===== config.mk =====
export PLATFORM = asap7
export DESIGN_NAME = rgbw_pwm_generator
export DESIGN_NICKNAME = d
export VERILOG_FILES = /design/src/rtl/rgbw_pwm_generator.sv
export SDC_FILE = /design/constraint.sdc
export NUM_CORES = 1
export LEC_CHECK = 0
export ABC_AREA = 1
export BUFFER_PORTS_ARGS = -buffer_cell BUFx2_ASAP7_75t_R
export CAP_MARGIN = 25
export CORE_MARGIN = 1
export CORE_UTILIZATION = 60
export CORNER = BC
export DETAILED_ROUTE_END_ITERATION = 16
export PLACE_DENSITY = 0.81
export SLEW_MARGIN = 20
export SYNTH_ARGS = -nofsm -noshare
export SYNTH_HDL_FRONTEND = slang
export SYNTH_SLANG_ARGS = --single-unit

===== constraint.sdc =====
# times in ps, capacitances in fF
create_clock -name clk -period 685 [get_ports clk]
set_clock_uncertainty 10 [all_clocks]
set_input_delay 102.75 -clock clk [delete_from_list [all_inputs] [get_ports clk]]
set_output_delay 102.75 -clock clk [all_outputs]
set_load 2 [all_outputs]

===== src/rtl/rgbw_pwm_generator.sv =====
// Four-channel 8-bit PWM with a prescaled tick, per-period shadow duties and optional phase stagger.
// Outputs are registered one clock behind cnt/shadow; there is no backpressure, en=0 idles the block.
module rgbw_pwm_generator #(
   parameter bit STAGGER = 1'b1
) (
   input  logic       clk,
   input  logic       reset,
   input  logic       en,
   input  logic [7:0] prescale,
   input  logic [7:0] red_in,
   input  logic [7:0] green_in,
   input  logic [7:0] blue_in,
   input  logic [7:0] white_in,
   output logic       pwm_r,
   output logic       pwm_g,
   output logic       pwm_b,
   output logic       pwm_w,
   output logic       period_start
);

   localparam logic [7:0] OFF_R = 8'd0;
   localparam logic [7:0] OFF_G = STAGGER ? 8'd64  : 8'd0;
   localparam logic [7:0] OFF_B = STAGGER ? 8'd128 : 8'd0;
   localparam logic [7:0] OFF_W = STAGGER ? 8'd192 : 8'd0;

   typedef enum logic {
      IDLE = 1'b0,
      RUN  = 1'b1
   } state_t;

   state_t     state;
   state_t     state_nxt;

   logic [7:0] pre_cnt;
   logic [7:0] cnt;
   logic [7:0] sh_r;
   logic [7:0] sh_g;
   logic [7:0] sh_b;
   logic [7:0] sh_w;

   logic       tick;
   logic       load;
   logic [7:0] pre_nxt;
   logic [7:0] cnt_nxt;
   logic [3:0] pwm_nxt;
   logic       ps_nxt;

   // Duty 0 and 255 are forced so that full-off and full-on hold across the wrap.
   function automatic logic duty_bit(input logic [7:0] c, input logic [7:0] off,
                                     input logic [7:0] duty);
      logic [7:0] phase;
      phase = c + off;
      if (duty == 8'hFF) begin
         return 1'b1;
      end
      if (duty == 8'h00) begin
         return 1'b0;
      end
      return (phase < duty);
   endfunction

   always_ff @(posedge clk or posedge reset) begin
      if (reset) begin
         state <= IDLE;
      end else begin
         state <= state_nxt;
      end
   end

   always_comb begin
      state_nxt = state;
      case (state)
         IDLE:    if (en)  state_nxt = RUN;
         RUN:     if (!en) state_nxt = IDLE;
         default: state_nxt = IDLE;
      endcase
   end

   always_comb begin
      tick    = 1'b0;
      load    = 1'b0;
      pre_nxt = 8'd0;
      cnt_nxt = 8'd0;
      pwm_nxt = 4'b0000;
      ps_nxt  = 1'b0;
      case (state)
         IDLE: begin
            if (en) begin
               load   = 1'b1;
               ps_nxt = 1'b1;
            end
         end
         RUN: begin
            // >= rather than == so a prescale drop below pre_cnt ticks at once.
            tick = (pre_cnt >= prescale);
            load = tick && (cnt == 8'hFF);
            if (en) begin
               pre_nxt = tick ? 8'd0 : pre_cnt + 8'd1;
               cnt_nxt = tick ? cnt + 8'd1 : cnt;
               pwm_nxt = {duty_bit(cnt, OFF_R, sh_r), duty_bit(cnt, OFF_G, sh_g),
                          duty_bit(cnt, OFF_B, sh_b), duty_bit(cnt, OFF_W, sh_w)};
               ps_nxt  = load;
            end
         end
         default: ;
      endcase
   end

   always_ff @(posedge clk or posedge reset) begin
      if (reset) begin
         pre_cnt      <= 8'd0;
         cnt          <= 8'd0;
         sh_r         <= 8'd0;
         sh_g         <= 8'd0;
         sh_b         <= 8'd0;
         sh_w         <= 8'd0;
         pwm_r        <= 1'b0;
         pwm_g        <= 1'b0;
         pwm_b        <= 1'b0;
         pwm_w        <= 1'b0;
         period_start <= 1'b0;
      end else begin
         pre_cnt <= pre_nxt;
         cnt     <= cnt_nxt;
         if (load) begin
            sh_r <= red_in;
            sh_g <= green_in;
            sh_b <= blue_in;
            sh_w <= white_in;
         end
         {pwm_r, pwm_g, pwm_b, pwm_w} <= pwm_nxt;
         period_start                 <= ps_nxt;
      end
   end

endmodule


# --- After elaboration in Yosys (flattened, before gate mapping) ---
# Cells that the tools add are included.
totals:
  rom_bits: 0
  word_cells: 90
  ram_bits: 0
  latch_bits: 0
  mem_count: 0
  ff_bits: 54
  input_bits: 43
classes:
  n_lt_le_gt_ge: 5
  bitwise: 1
  n_eq_ne: 6
  add_sub_neg: 5
  shift: 0
  div_mod_pow: 0
  n_mux: 56
  mul: 0
  reduce_logical: 5
op_table:
  columns: ["cell", "n"]
  rows:
  - ["$mux 8", 6]
  - ["$mux 1", 46]
  - ["$eq 8x8->1 const B", 5]
  - ["$logic_not 8->1", 4]
  - ["$lt 8x8->1", 4]
  - ["$add 8x1->8 const B", 2]
  - ["$add 8x8->8 const B", 2]
  - ["$add 8x7->8 const B", 1]
  - ["$ge 8x8->1", 1]
  - ["$mux 4", 2]
  - ["$pmux 1 s2", 2]
  - ["$ne 3x2->1 const B", 1]
  - ["$logic_and 1x1->1", 1]
  - ["$not 1->1", 1]

# --- Logic depth before layout (Yosys ltp) ---
# Gate-level depths: netlist of run 1.
logic_depth:
  ltp_word: 11
  depth_mapped: 10
  ltp_nobuf: 9

# --- Least setup slack after synthesis of run 1 ---
# No wires, ideal clock.
synth_timing:
  kind: "input -> register"
  from: "input port prescale[6]"
  to: "register sh_b[6]"
  t_required_ps: 660.0
  t_arrival_ps: 241.5
  stages: 8
  slack_ps: 418.5
  cell_sequence: "XNOR2x1 NOR2x2 NAND2x1 OAI21x1 NAND3x2 BUFx6f AOI21x1 NOR2x2"
synth_via:
  elab_chain_cells: 3
synth_lines:
  columns: ["element", "line", "source"]
  rows:
  - ["from (decl)", "9", "input logic [7:0] prescale,"]
  - ["$ge 8x8->1", "95", "tick = (pre_cnt >= prescale);"]
  - ["$logic_and 1x1->1", "96", "load = tick && (cnt == 8'hFF);"]
  - ["$pmux 1 s2", "86", "case (state)"]
  - ["to (signal assigned)", "128", "sh_b <= blue_in;"]
  - ["to (decl)", "38", "logic [7:0] sh_b;"]
# Every way passes these cells.
# A chain may end at the register's enable or synchronous reset.

# --- Final worst setup path of run 1 ---
layout_timing:
  from: "input port prescale[7]"
  to: "register sh_w[5]"
layout_via:
  elab_chain_cells: 3
layout_lines:
  columns: ["element", "line", "source"]
  rows:
  - ["$ge 8x8->1", "95", null]
  - ["$logic_and 1x1->1", "96", null]
  - ["$pmux 1 s2", "86", null]
  - ["to (signal assigned)", "129", "sh_w <= white_in;"]
  - ["to (decl)", "39", "logic [7:0] sh_w;"]
# Every way passes these cells.

==> results of run 1 <==
-- placed cells by master, fill, tap and decap left out, types with 6 or more instances in the layout --
cell	n
NOR2x1_ASAP7_75t_R	29
AO21x1_ASAP7_75t_R	10
MAJx2_ASAP7_75t_R	8
AO22x1_ASAP7_75t_R	8
DFFASRHQNx1_ASAP7_75t_R	54
AND2x2_ASAP7_75t_R	12
TIEHIx1_ASAP7_75t_R	54
AOI21x1_ASAP7_75t_R	77
NOR2x2_ASAP7_75t_R	33
BUFx2_ASAP7_75t_R	52
INVx1_ASAP7_75t_R	65
OAI21x1_ASAP7_75t_R	12
XOR2x2_ASAP7_75t_R	9
NAND2x1_ASAP7_75t_R	28
AND3x1_ASAP7_75t_R	12
XNOR2x2_ASAP7_75t_R	6
-- routing by layer --
| layer | GRT usage [%] | share of wire (%) | up-vias |
|---|---|---|---|
| M1 | - | - | 1479 |
| M2 | 19.9 | 37 | 2027 |
| M3 | 19.6 | 53 | 157 |
| M4 | 2.21 | 7.7 | 30 |
| M5 | 2.05 | 3.0 | 0 |
| M6 | 0 | 0 | 0 |
| M7 | 0 | 0 | - |
-- per-stage QoR --
step / hold slack (ps) / setup WS [ps] / total power, mW / cell area, µm² / cells
3_3_place_gp: 39.7 / 327 / 0.176 / 63.4 / 572
6_report: 40.4 / 378 / 0.241 / 64.8 / 582
4_1_cts: 41.0 / 386 / 0.242 / 64.8 / 582
5_1_grt: 42.3 / 374 / 0.249 / 64.8 / 582
3_5_place_dp: 39.7 / 342 / 0.178 / 63.9 / 574
2_1_floorplan: 37.5 / 419 / 0.166 / 60.0 / 468
-- power by group --
| group | leakage, nW | switching [mW] | total [mW] | internal [mW] |
|---|---|---|---|---|
| Clock | 0.674 | 0.0365 | 0.0663 | 0.0298 |
| Sequential | 6.27 | 0.00856 | 0.109 | 0.100 |
| Combinational | 25.7 | 0.0384 | 0.0658 | 0.0274 |
-- sequential cells by signal, indices dropped and copies added, names as in the netlist --
signal        count
cnt               8
pre_cnt           8
sh_b              8
sh_g              8
sh_r              8
sh_w              8
period_start      1
pwm_b             1
pwm_g             1
pwm_r             1
pwm_w             1
state             1
-- critical path, stage by stage --
cell and delay [ps]:
BUFx2_ASAP7_75t_R 18, XNOR2x1_ASAP7_75t_R 20, NOR2x2_ASAP7_75t_R 11, NAND2x1_ASAP7_75t_R 15, OAI21x1_ASAP7_75t_R 31, NAND3x2_ASAP7_75t_R 73
AOI21x1_ASAP7_75t_R 22, NOR2x2_ASAP7_75t_R 10
-- layout make-up --
class	count	area share, %
Multi-Input combinational cell	276	49.3
Inverter	66	4.48
Timing Repair Buffer	52	6.41
Tap cell	72	3.24
Sequential cell	54	31.6
Tie cell	54	3.65
Clock buffer	8	1.37
-- cell families (layout without fill, tap and decap cells) --
family / count (synthesis) / count (layout) / share of synthesized area [%]
and+or+nand+nor: 130 / 130 / 24.2
AOI/OAI and AO/OA: 121 / 121 / 24.5
buffers and inverters: 84 / 126 / 9.12
DFF: 54 / 54 / 35.5
xor gates and xnor gates: 17 / 17 / 4.78
adders and majority gates: 8 / 8 / 1.82
other: 1 / 54 / 0.0758
-- worst paths after layout --
check                            start       to  slack (ps)  depth (start not counted)
hold reg to reg                sh_r[0]  sh_r[0]          40                          3
setup reg to reg            pre_cnt[7]  sh_w[5]         386                          7
min in group asynchronous        reset  sh_g[7]          73                          3
setup / recovery           prescale[7]  sh_w[5]         378                          8
max in group asynchronous        reset    pwm_w         548                          3
hold / removal                 sh_r[0]  sh_r[0]          40                          3
==> impl_summary.log, run 1 <==
[metrics] run status: completed
[metrics] Std-Cell Rows: 36
[metrics] kind of start point of the critical path: input pin
[metrics] count of yosys warnings during synthesis: 1
[metrics] largest cells by area after synthesis: DFFASRHQNx1_ASAP7_75t_R, AOI21x1_ASAP7_75t_R, NOR2x2_ASAP7_75t_R, INVx1_ASAP7_75t_R, NOR2x1_ASAP7_75t_R
[metrics] actual slew at the worst max-slew pin: 156 ps
[metrics] Worst setup EP type: flop
[metrics] final max-slew violation count: 0
[metrics] post-route antenna net violation count: 0
[metrics] max_cap viols: 0
[metrics] cell area power density: 3720 mW/mm²
[metrics] count of port buffers added during placement: 47
[metrics] clock sinks: 54
[metrics] Req. time, crit path: 703 ps
[metrics] Boundary Pins: 48
[metrics] cts bufs inserted: 5
[metrics] CTS tree: done
[metrics] total routed wirelength: 971 µm
[metrics] accumulated negative setup slack: 0 ps
[metrics] nets: 552
[metrics] final clock period utilization by the worst path: 44.8%
[metrics] number of gates resized after cts: 0
[metrics] number of setup violations in the final report: 0
[metrics] Synth top area share: 35.5%
[metrics] static power due to leakage: 32.6 nW
[metrics] weighted congestion at the end of routability-driven global placement: 0.545
[metrics] area overhead of the layout relative to synthesis: 12.3%
[metrics] global routing usage summed across all routing layers: 9.02%
[metrics] Fill cells: 525
[metrics] final core area utilization: 68.2%
[metrics] cell with the most instances after synthesis: AOI21x1_ASAP7_75t_R
[metrics] Cell Area, Synth: 57.7 µm²
[metrics] number of remaining DRC errors: 0
[metrics] root buffer cell: BUFx2_ASAP7_75t_R
[metrics] average wire per cell in the routed design: 1.67 µm
[metrics] Initial Util: 60.7%
[metrics] clock latency at the later pin of the worst-skew pair: 43 ps
[metrics] diode count: 0
[metrics] setup repair after global routing missed its margin: false
[metrics] number of H-tree levels: 2
[metrics] maximum resistive drop on vdd: 1.31 mV
[metrics] data arrival time of the critical path: 324 ps
[metrics] horizontal die dimension: 11.8 µm
[metrics] half-perimeter wire length after placement: 742 µm
[metrics] class of the tightest hold or removal check: reg -> reg
[metrics] number of buffers on the longest clock path: 2
[metrics] most used standard cells in the synthesized netlist: AOI21x1_ASAP7_75t_R, INVx1_ASAP7_75t_R, DFFASRHQNx1_ASAP7_75t_R
[metrics] worst relative slew slack: 51.4%
[metrics] vertical die dimension: 11.8 µm
[metrics] vias in the first global route: 3629
[metrics] asr flop ratio synth: 100%
[metrics] core region area: 95.0 µm²
[metrics] Via-to-Cell Ratio: 6.35
[metrics] Final Hold Violating Endpoints: 0
[metrics] wire length of the first global-routing pass: 1650 µm
[metrics] ratio of cells with drive above 1 in the final layout: 27.6%
[metrics] overall die area: 139 µm²
[metrics] Avg Cell Area, Syn: 0.139 µm²
[metrics] Post-Syn Instances: 415
[metrics] area used by sequential logic in the layout: 20.5 µm²
[metrics] total number of vias: 3693
[metrics] clock-pin slew reported for the worst setup and hold paths after clock tree synthesis: 34 ps
[metrics] Routed M3 length: 510 µm
[metrics] cell accounting for the most synthesized area: DFFASRHQNx1_ASAP7_75t_R
[metrics] critical path fanouts, max: 32
[metrics] number of hold-repair buffers added at the cts stage: 0
[metrics] 1st-iter DRT viols: 78
[metrics] count of state elements after synthesis: 54
[metrics] time the final worst path needs with I/O delays and setup: 307 ps
[metrics] worst setup path class: in -> reg
[metrics] drt pass-1 iters: 2
[metrics] Post-CTS Setup Bufs: 0
[metrics] global route overflow: 0
[metrics] highest clock rate: 3.26 GHz
[metrics] Multi-input gate area: 31.9 µm²
[metrics] share of synthesized area occupied by flip-flops and latches: 35.5%
[metrics] largest net degree at the start of global routing: 55
[metrics] top flip-flop cell by instance count after synthesis: DFFASRHQNx1_ASAP7_75t_R
[metrics] sum of M4 wire segment lengths after detailed routing: 75 µm
[metrics] number of different library cells in the post-synthesis netlist: 35
[metrics] wire length the detailed router placed on M2: 356 µm
(Power assumes the default switching activity.)
==> run 2: changes to the inputs <==
- CORE_UTILIZATION: 60 -> 54
- PLACE_DENSITY: 0.81 -> 0.77
- clock period: 685 -> 268 ps (I/O delays scaled with it)
==> run 2 against run 1 <==
Net effect:
- hold slack worse by 34 ps
- critical endpoint is now pre_cnt[1]
- worst setup slack got worse by 350 ps
- first-iteration DRC count up 13%
- routed wire length grew 10%
- final cell count is 8.1% higher
- via count rose by 9.2%
- cell area grew 4.6%
- critical path depth fell by 1
- flip-flop and latch count is the same
- combinational power rose to 2.7 times the previous value
==> impl_summary.log, run 2 (synthesized netlist as in run 1, its figures left out) <==
[metrics] Critical Path, Cell by Cell: XNOR2x1 -> NOR2x2 -> NAND2x1 -> OAI21x1 -> BUFx3 -> NOR2x1 -> AND3x1 (was BUFx2 -> XNOR2x1 -> NOR2x2 -> NAND2x1 -> OAI21x1 -> NAND3x2 -> AOI21x1 -> NOR2x2)
[metrics] run status: completed (unchanged)
[metrics] ratio of cells with drive above 1 in the final layout: 33.5% (was 27.6%)
[metrics] Crit Reg-Reg Endpoint: pre_cnt[1] (was sh_w[5])
[metrics] time the final worst path needs with I/O delays and setup: 235 ps
[metrics] master of the slowest instance on the critical path: DFFASRHQNx1_ASAP7_75t_R (was NAND3x2_ASAP7_75t_R)
[metrics] number of hold-repair buffers added at the cts stage: 34 (was 0)
[metrics] global routing usage summed across all routing layers: 9.16% (was 9.02%)
[metrics] wire length of the first global-routing pass: 1810 µm (was 1650 µm)
[metrics] leading cell types in the layout, fill and taps excluded: BUFx2_ASAP7_75t_R, AOI21x1_ASAP7_75t_R, INVx1_ASAP7_75t_R (was AOI21x1_ASAP7_75t_R, INVx1_ASAP7_75t_R, DFFASRHQNx1_ASAP7_75t_R, TIEHIx1_ASAP7_75t_R, BUFx2_ASAP7_75t_R)
[metrics] count of port buffers added during placement: 47 (unchanged)
[metrics] WHS: 6.59 ps (was 40.4 ps)
[metrics] Initial Util: 56.3% (was 60.7%)
[metrics] vertical die dimension: 12.3 µm (was 11.8 µm)
[metrics] grt M2 use: 20.3% (was 19.9%)
[metrics] cell area power density: 8640 mW/mm² (was 3720 mW/mm²)
[metrics] Boundary Pins: 48 (unchanged)
[metrics] diode count: 0 (unchanged)
[metrics] critical path fanouts, max: 9 (was 32)
[metrics] total number of vias: 4033 (was 3693)
[metrics] highest clock rate: 4.25 GHz
[metrics] GR M3 Demand/Resource: 19.5% (was 19.6%)
[metrics] R2R setup slack: 33 ps (was 386 ps)
[metrics] number of setup violations in the final report: 0 (unchanged)
[metrics] Worst setup EP type: flop (unchanged)
[metrics] drt pass-1 iters: 3 (was 2)
[metrics] CTS tree: done (unchanged)
[metrics] class of the tightest hold or removal check: in -> reg (was reg -> reg)
[metrics] global route overflow: 0 (unchanged)
[metrics] worst slack at placement: 40.5 ps (was 342 ps)
[metrics] post-route worst setup slack: 33.0 ps (was 378 ps)
[metrics] final clock period utilization by the worst path: 87.7%
[metrics] number of H-tree levels: 2 (unchanged)
[metrics] average wire per cell in the routed design: 1.70 µm (was 1.67 µm)
[metrics] area overhead of the layout relative to synthesis: 17.5% (was 12.3%)
[metrics] Hold Path Depth: 4 (was 3)
[metrics] Post-CTS Setup Bufs: 0 (unchanged)
[metrics] Final Hold Violating Endpoints: 0 (unchanged)
[metrics] number of remaining DRC errors: 0 (unchanged)
[metrics] root buffer cell: BUFx2_ASAP7_75t_R (unchanged)
[metrics] final max-slew violation count: 0 (unchanged)
[metrics] worst setup path class: reg -> reg (was in -> reg)
[metrics] clock sinks: 54 (unchanged)
[metrics] number of buffers on the longest clock path: 2 (unchanged)
[metrics] accumulated negative setup slack: 0 ps (unchanged)
[metrics] total routed wirelength: 1070 µm (was 971 µm)
[metrics] horizontal die dimension: 12.3 µm (was 11.8 µm)
[metrics] cts bufs inserted: 5 (unchanged)
[metrics] data arrival time of the critical path: 255 ps (was 324 ps)
[metrics] nets: 598 (was 552)
[metrics] grt M4 use: 2.72% (was 2.21%)
[metrics] maximum resistive drop on vdd: 3.80 mV (was 1.31 mV)
[metrics] number of cells on the worst reg-to-reg path: 7 (unchanged)
[metrics] Std-Cell Rows: 37 (was 36)
[metrics] clock-pin slew reported for the worst setup and hold paths after clock tree synthesis: 34 ps (about the same)
[metrics] setup repair after global routing missed its margin: false (unchanged)
[metrics] max_cap viols: 0 (unchanged)
[metrics] weighted congestion at the end of routability-driven global placement: 0.561 (was 0.545)
[metrics] source of the worst register-to-register timing path: pre_cnt[7] (unchanged)
[metrics] Hold Path Origin: green_in[1] (was sh_r[0])
[metrics] overall die area: 152 µm² (was 139 µm²)
[metrics] largest stage delay on the critical path: 66 ps (was 73 ps)
[metrics] actual slew at the worst max-slew pin: 129 ps (was 156 ps)
[metrics] worst relative slew slack: 59.6% (was 51.4%)
[metrics] core region area: 102 µm² (was 95.0 µm²)
[metrics] busiest layer in global routing: M2 (unchanged)
[metrics] post-route antenna net violation count: 0 (unchanged)
[metrics] vias in the first global route: 3958 (was 3629)
[metrics] static power due to leakage: 35.2 nW (was 32.6 nW)
[metrics] kind of start point of the critical path: flop (was input pin)
[metrics] Req. time, crit path: 288 ps (was 703 ps)
[metrics] 1st-iter DRT viols: 88 (was 78)
[metrics] Via-to-Cell Ratio: 6.41 (was 6.35)
[metrics] number of gates resized after cts: 0 (unchanged)
[metrics] hold endpoint: sh_g[1] (was sh_r[0])
[metrics] largest net degree at the start of global routing: 55 (unchanged)
[metrics] clock latency at the later pin of the worst-skew pair: 44 ps (was 43 ps)
[metrics] half-perimeter wire length after placement: 823 µm (was 742 µm)
[metrics] most common library cell in the layout ignoring fill and taps: BUFx2_ASAP7_75t_R (was AOI21x1_ASAP7_75t_R)
run 2: changes by cell type in the layout (fill, tap and decap cells not counted), sizes merged:
cell | before | now
BUF | 60 | 104
INV | 66 | 67
run 2: worst max path at each step:
stage,slack [ps],endpoint,startpoint
detailed placement,40,pre_cnt[6],pre_cnt[7]
CTS,34,pre_cnt[1],pre_cnt[7]
global route,25,pre_cnt[1],pre_cnt[7]
finish,33,pre_cnt[1],pre_cnt[7]
global placement,45,pre_cnt[6],pre_cnt[7]
floorplan,40,sh_b[6],pre_cnt[7]
run 2: worst max-delay path, delay by kind of cell, from the launching register on:
| kind | cells | cell delay [ps] |
|---|---|---|
| AO/OA/AOI/OAI | 1 | 14 |
| XOR/XNOR | 1 | 27 |
| flip-flops | 1 | 66 |
| buffers and inverters | 1 | 24 |
| AND/OR/NAND/NOR | 4 | 77 |
run 2: per-stage QoR:
stage / power, mW / cells / util, % / instance area, µm²
6_report: 0.586 / 629 / 66.1 / 67.8
4_1_cts: 0.589 / 629 / 66.1 / 67.8
3_3_place_gp: 0.451 / 588 / 63.2 / 64.8
3_5_place_dp: 0.454 / 588 / 63.2 / 64.8
5_1_grt: 0.606 / 629 / 66.1 / 67.8
2_1_floorplan: 0.424 / 468 / - / 60.0
run 2: cell type report:
| type | instances | area (µm²) |
|---|---|---|
| sequential | 54 | 20.5 |
| tap | 74 | 2.16 |
| fill | 586 | 34.7 |
| tie | 54 | 2.36 |
| inverter | 66 | 2.90 |
| timing repair buffer | 98 | 7.45 |
| multi-input combinational | 276 | 31.9 |
| clock buffer | 6 | 0.437 |
| clock inverter | 1 | 0.0875 |
run 2: layer usage:
metal,vias up,wire (µm)
M3,210,559
M4,27,105
M2,2229,380
M5,0,23
M7,-,0
M6,0,0
M1,1567,-
run 2: power by group:
group	switching, mW	internal [mW]
registers	0.0217	0.256
clock network	0.0953	0.0330
logic	0.103	0.0767
==> run 3: changes to the inputs <==
- ABC_AREA: 1 -> unset
- CORE_UTILIZATION: 54 -> 46
- PLACE_DENSITY: 0.77 -> 0.68
==> run 3 against run 2 <==
Net effect:
- non-clock buffer count decreased by 2
- synthesized cell count decreased by 22%
- critical path depth stayed put
- flip-flop and latch count did not move
==> impl_summary.log, run 3 <==
[metrics] setup repair after global routing missed its margin: false (unchanged)
[metrics] time the final worst path needs with I/O delays and setup: 256 ps (was 235 ps)
[metrics] half-perimeter wire length after placement: 650 µm (was 823 µm)
[metrics] Hold Path Origin: green_in[1] (unchanged)
[metrics] sum of M4 wire segment lengths after detailed routing: 66 µm (was 105 µm)
[metrics] number of buffers on the longest clock path: 2 (unchanged)
[metrics] final max-slew violation count: 0 (unchanged)
[metrics] number of remaining DRC errors: 0 (unchanged)
[metrics] largest net degree at the start of global routing: 55 (unchanged)
[metrics] cell accounting for the most synthesized area: DFFASRHQNx1_ASAP7_75t_R (unchanged)
[metrics] Std-Cell Rows: 36 (was 37)
[metrics] asr flop ratio synth: 100% (unchanged)
[metrics] run status: completed (unchanged)
[metrics] critical path fanouts, max: 16 (was 9)
[metrics] number of hold-repair buffers added at the cts stage: 34 (unchanged)
[metrics] final clock period utilization by the worst path: 95.7% (was 87.7%)
[metrics] kind of start point of the critical path: flop (unchanged)
[metrics] worst setup path class: reg -> reg (unchanged)
[metrics] Worst setup EP type: flop (unchanged)
[metrics] 1st-iter DRT viols: 86 (was 88)
[metrics] startpoint of the most critical setup path: cnt[4] (was pre_cnt[7])
[metrics] Req. time, crit path: 288 ps (about the same)
[metrics] Via-to-Cell Ratio: 6.42 (was 6.41)
[metrics] data arrival time of the critical path: 276 ps (was 255 ps)
[metrics] most common library cell in the layout ignoring fill and taps: BUFx2_ASAP7_75t_R (unchanged)
[metrics] global routing usage summed across all routing layers: 7.82% (was 9.16%)
[metrics] clock sinks: 54 (unchanged)
[metrics] Synth top area share: 44.8% (was 35.5%)
[metrics] post-route antenna net violation count: 0 (unchanged)
[metrics] count of state elements after synthesis: 54 (unchanged)
[metrics] static power due to leakage: 28.1 nW (was 35.2 nW)
[metrics] ratio of cells with drive above 1 in the final layout: 42.0% (was 33.5%)
[metrics] wire length the detailed router placed on M2: 347 µm (was 380 µm)
[metrics] clock-pin slew reported for the worst setup and hold paths after clock tree synthesis: 34 ps (about the same)
[metrics] horizontal die dimension: 12.0 µm (was 12.3 µm)
[metrics] global route overflow: 0 (unchanged)
[metrics] vertical die dimension: 12.0 µm (was 12.3 µm)
[metrics] total routed wirelength: 889 µm (was 1070 µm)
[metrics] area overhead of the layout relative to synthesis: 22.3% (was 17.5%)
[metrics] total number of vias: 3410 (was 4033)
[metrics] Post-CTS Setup Bufs: 0 (unchanged)
[metrics] maximum resistive drop on vdd: 2.87 mV (was 3.80 mV)
[metrics] average wire per cell in the routed design: 1.67 µm (was 1.70 µm)
[metrics] cts bufs inserted: 5 (unchanged)
[metrics] most used standard cells in the synthesized netlist: DFFASRHQNx1_ASAP7_75t_R, INVx1_ASAP7_75t_R, AND3x1_ASAP7_75t_R (was AOI21x1_ASAP7_75t_R, INVx1_ASAP7_75t_R, DFFASRHQNx1_ASAP7_75t_R)
[metrics] overall power of the completed layout: 0.561 mW (was 0.586 mW)
[metrics] number of gates resized after cts: 0 (unchanged)
[metrics] max_cap viols: 0 (unchanged)
[metrics] nets: 501 (was 598)
[metrics] weighted congestion at the end of routability-driven global placement: 0.566 (was 0.561)
[metrics] root buffer cell: BUFx2_ASAP7_75t_R (unchanged)
[metrics] source of the worst register-to-register timing path: cnt[4] (was pre_cnt[7])
[metrics] share of synthesized area occupied by flip-flops and latches: 44.8% (was 35.5%)
[metrics] Initial Util: 47.4% (was 56.3%)
[metrics] number of different library cells in the post-synthesis netlist: 33 (was 35)
[metrics] worst relative slew slack: 60.4% (was 59.6%)
[metrics] count of yosys warnings during synthesis: 1 (unchanged)
[metrics] Boundary Pins: 48 (unchanged)
[metrics] drt pass-1 iters: 4 (was 3)
[metrics] highest clock rate: 3.90 GHz (was 4.25 GHz)
[metrics] CTS tree: done (unchanged)
[metrics] accumulated negative setup slack: 0 ps (unchanged)
[metrics] Post-Syn Instances: 322 (was 415)
[metrics] core region area: 96.6 µm² (was 102 µm²)
[metrics] Avg Cell Area, Syn: 0.142 µm² (was 0.139 µm²)
[metrics] top flip-flop cell by instance count after synthesis: DFFASRHQNx1_ASAP7_75t_R (unchanged)
[metrics] count of port buffers added during placement: 47 (unchanged)
[metrics] actual slew at the worst max-slew pin: 127 ps (was 129 ps)
[metrics] Cell Area, Synth: 45.7 µm² (was 57.7 µm²)
[metrics] leading cell types in the layout, fill and taps excluded: BUFx2_ASAP7_75t_R, DFFASRHQNx1_ASAP7_75t_R, TIEHIx1_ASAP7_75t_R (was BUFx2_ASAP7_75t_R, AOI21x1_ASAP7_75t_R, INVx1_ASAP7_75t_R)
[metrics] diode count: 0 (unchanged)
[metrics] class of the tightest hold or removal check: in -> reg (unchanged)
[metrics] wire length of the first global-routing pass: 1500 µm (was 1810 µm)
[metrics] Routed M3 length: 439 µm (was 559 µm)
[metrics] vias in the first global route: 3296 (was 3958)
[metrics] R2R setup slack: 12 ps (was 33 ps)
[metrics] number of setup violations in the final report: 0 (unchanged)
[metrics] cell area power density: 10000 mW/mm² (was 8640 mW/mm²)
[metrics] clock latency at the later pin of the worst-skew pair: 43 ps (was 44 ps)
[metrics] Final Hold Violating Endpoints: 0 (unchanged)
[metrics] overall die area: 143 µm² (was 152 µm²)
[metrics] cell with the most instances after synthesis: DFFASRHQNx1_ASAP7_75t_R (was AOI21x1_ASAP7_75t_R)
[metrics] number of H-tree levels: 2 (unchanged)
[metrics] largest cells by area after synthesis: DFFASRHQNx1_ASAP7_75t_R, AND3x1_ASAP7_75t_R, AO21x2_ASAP7_75t_R, INVx1_ASAP7_75t_R, OA211x2_ASAP7_75t_R (was DFFASRHQNx1_ASAP7_75t_R, AOI21x1_ASAP7_75t_R, NOR2x2_ASAP7_75t_R, INVx1_ASAP7_75t_R, NOR2x1_ASAP7_75t_R)
-- run 3: cell count changes after synthesis, moves of 18 or more --
cell / previous run / this run
AOI21x1_ASAP7_75t_R: 77 / 1
NOR2x2_ASAP7_75t_R: 33 / 0
AND3x1_ASAP7_75t_R: 12 / 42
AO21x2_ASAP7_75t_R: 0 / 30
NOR2x1_ASAP7_75t_R: 29 / 1
INVx1_ASAP7_75t_R: 65 / 47
-- run 3: through the flow --
stage / setup WS (ps) / hold slack, ps / std cells / instance area [µm²] / utilization [%]
floorplan: 14.0 / 20.2 / 375 / 48.1 / -
global placement: 22.9 / 34.9 / 489 / 52.9 / 54.7
detailed placement: 20.8 / 35.1 / 489 / 52.9 / 54.7
CTS: 15.3 / 7.47 / 531 / 55.9 / 57.9
global route: 6.69 / 5.80 / 531 / 55.9 / 57.9
finish: 11.6 / 9.42 / 531 / 55.9 / 57.9
-- run 3: final cells by class --
| class | count | area [µm²] |
|---|---|---|
| Fill cell | 565 | 40.7 |
| Multi-Input combinational cell | 200 | 21.1 |
| Sequential cell | 54 | 20.5 |
| Timing Repair Buffer | 96 | 7.22 |
| Tie cell | 54 | 2.36 |
| Tap cell | 72 | 2.10 |
| Inverter | 47 | 2.06 |
| Clock buffer | 7 | 0.510 |
| Clock inverter | 1 | 0.0729 |
-- run 3: cells by family after synthesis --
kind of cell / count (synthesis) / share of synthesized area, %
fa+ha+maj: 7 / 2.01
flops: 54 / 44.8
other cells: 1 / 0.0956
xor+xnor: 8 / 2.81
buf+inv: 67 / 8.96
simple gates: 94 / 18.8
compound gates: 91 / 22.6
-- run 3: worst max-delay path: stages (launching register included) --
cell                     delay, ps
DFFASRHQNx1_ASAP7_75t_R         48
OR5x1_ASAP7_75t_R               46
OR5x1_ASAP7_75t_R               39
OR2x2_ASAP7_75t_R               18
OA21x2_ASAP7_75t_R              21
NAND2x2_ASAP7_75t_R              9
BUFx3_ASAP7_75t_R               25
AO21x2_ASAP7_75t_R              21
-- run 3: power breakdown --
part | switching (mW) | internal (mW) | leakage (nW)
registers | 0.0219 | 0.245 | 5.92
logic | 0.0721 | 0.0914 | 21.9
clock network | 0.0939 | 0.0372 | 0.353
total | 0.188 | 0.373 | 28.1
-- run 3: routing by layer --
metal | part of all wire [%] | track usage (%) | vias to the layer above
M7 | 0 | 0 | -
M6 | 0 | 0 | 0
M5 | 3.9 | 2.54 | 0
M4 | 7.4 | 1.94 | 33
M3 | 49 | 15.6 | 170
M2 | 39 | 18.2 | 1877
M1 | - | - | 1330
-- run 3: worst paths after layout --
path	cells after the start	endpoint
max	7	sh_w[5]
min	3	sh_g[1]
max reg2reg	7	sh_w[5]
min reg2reg	2	pre_cnt[2]
max in group asynchronous	3	sh_b[2]
min in group asynchronous	3	pre_cnt[7]
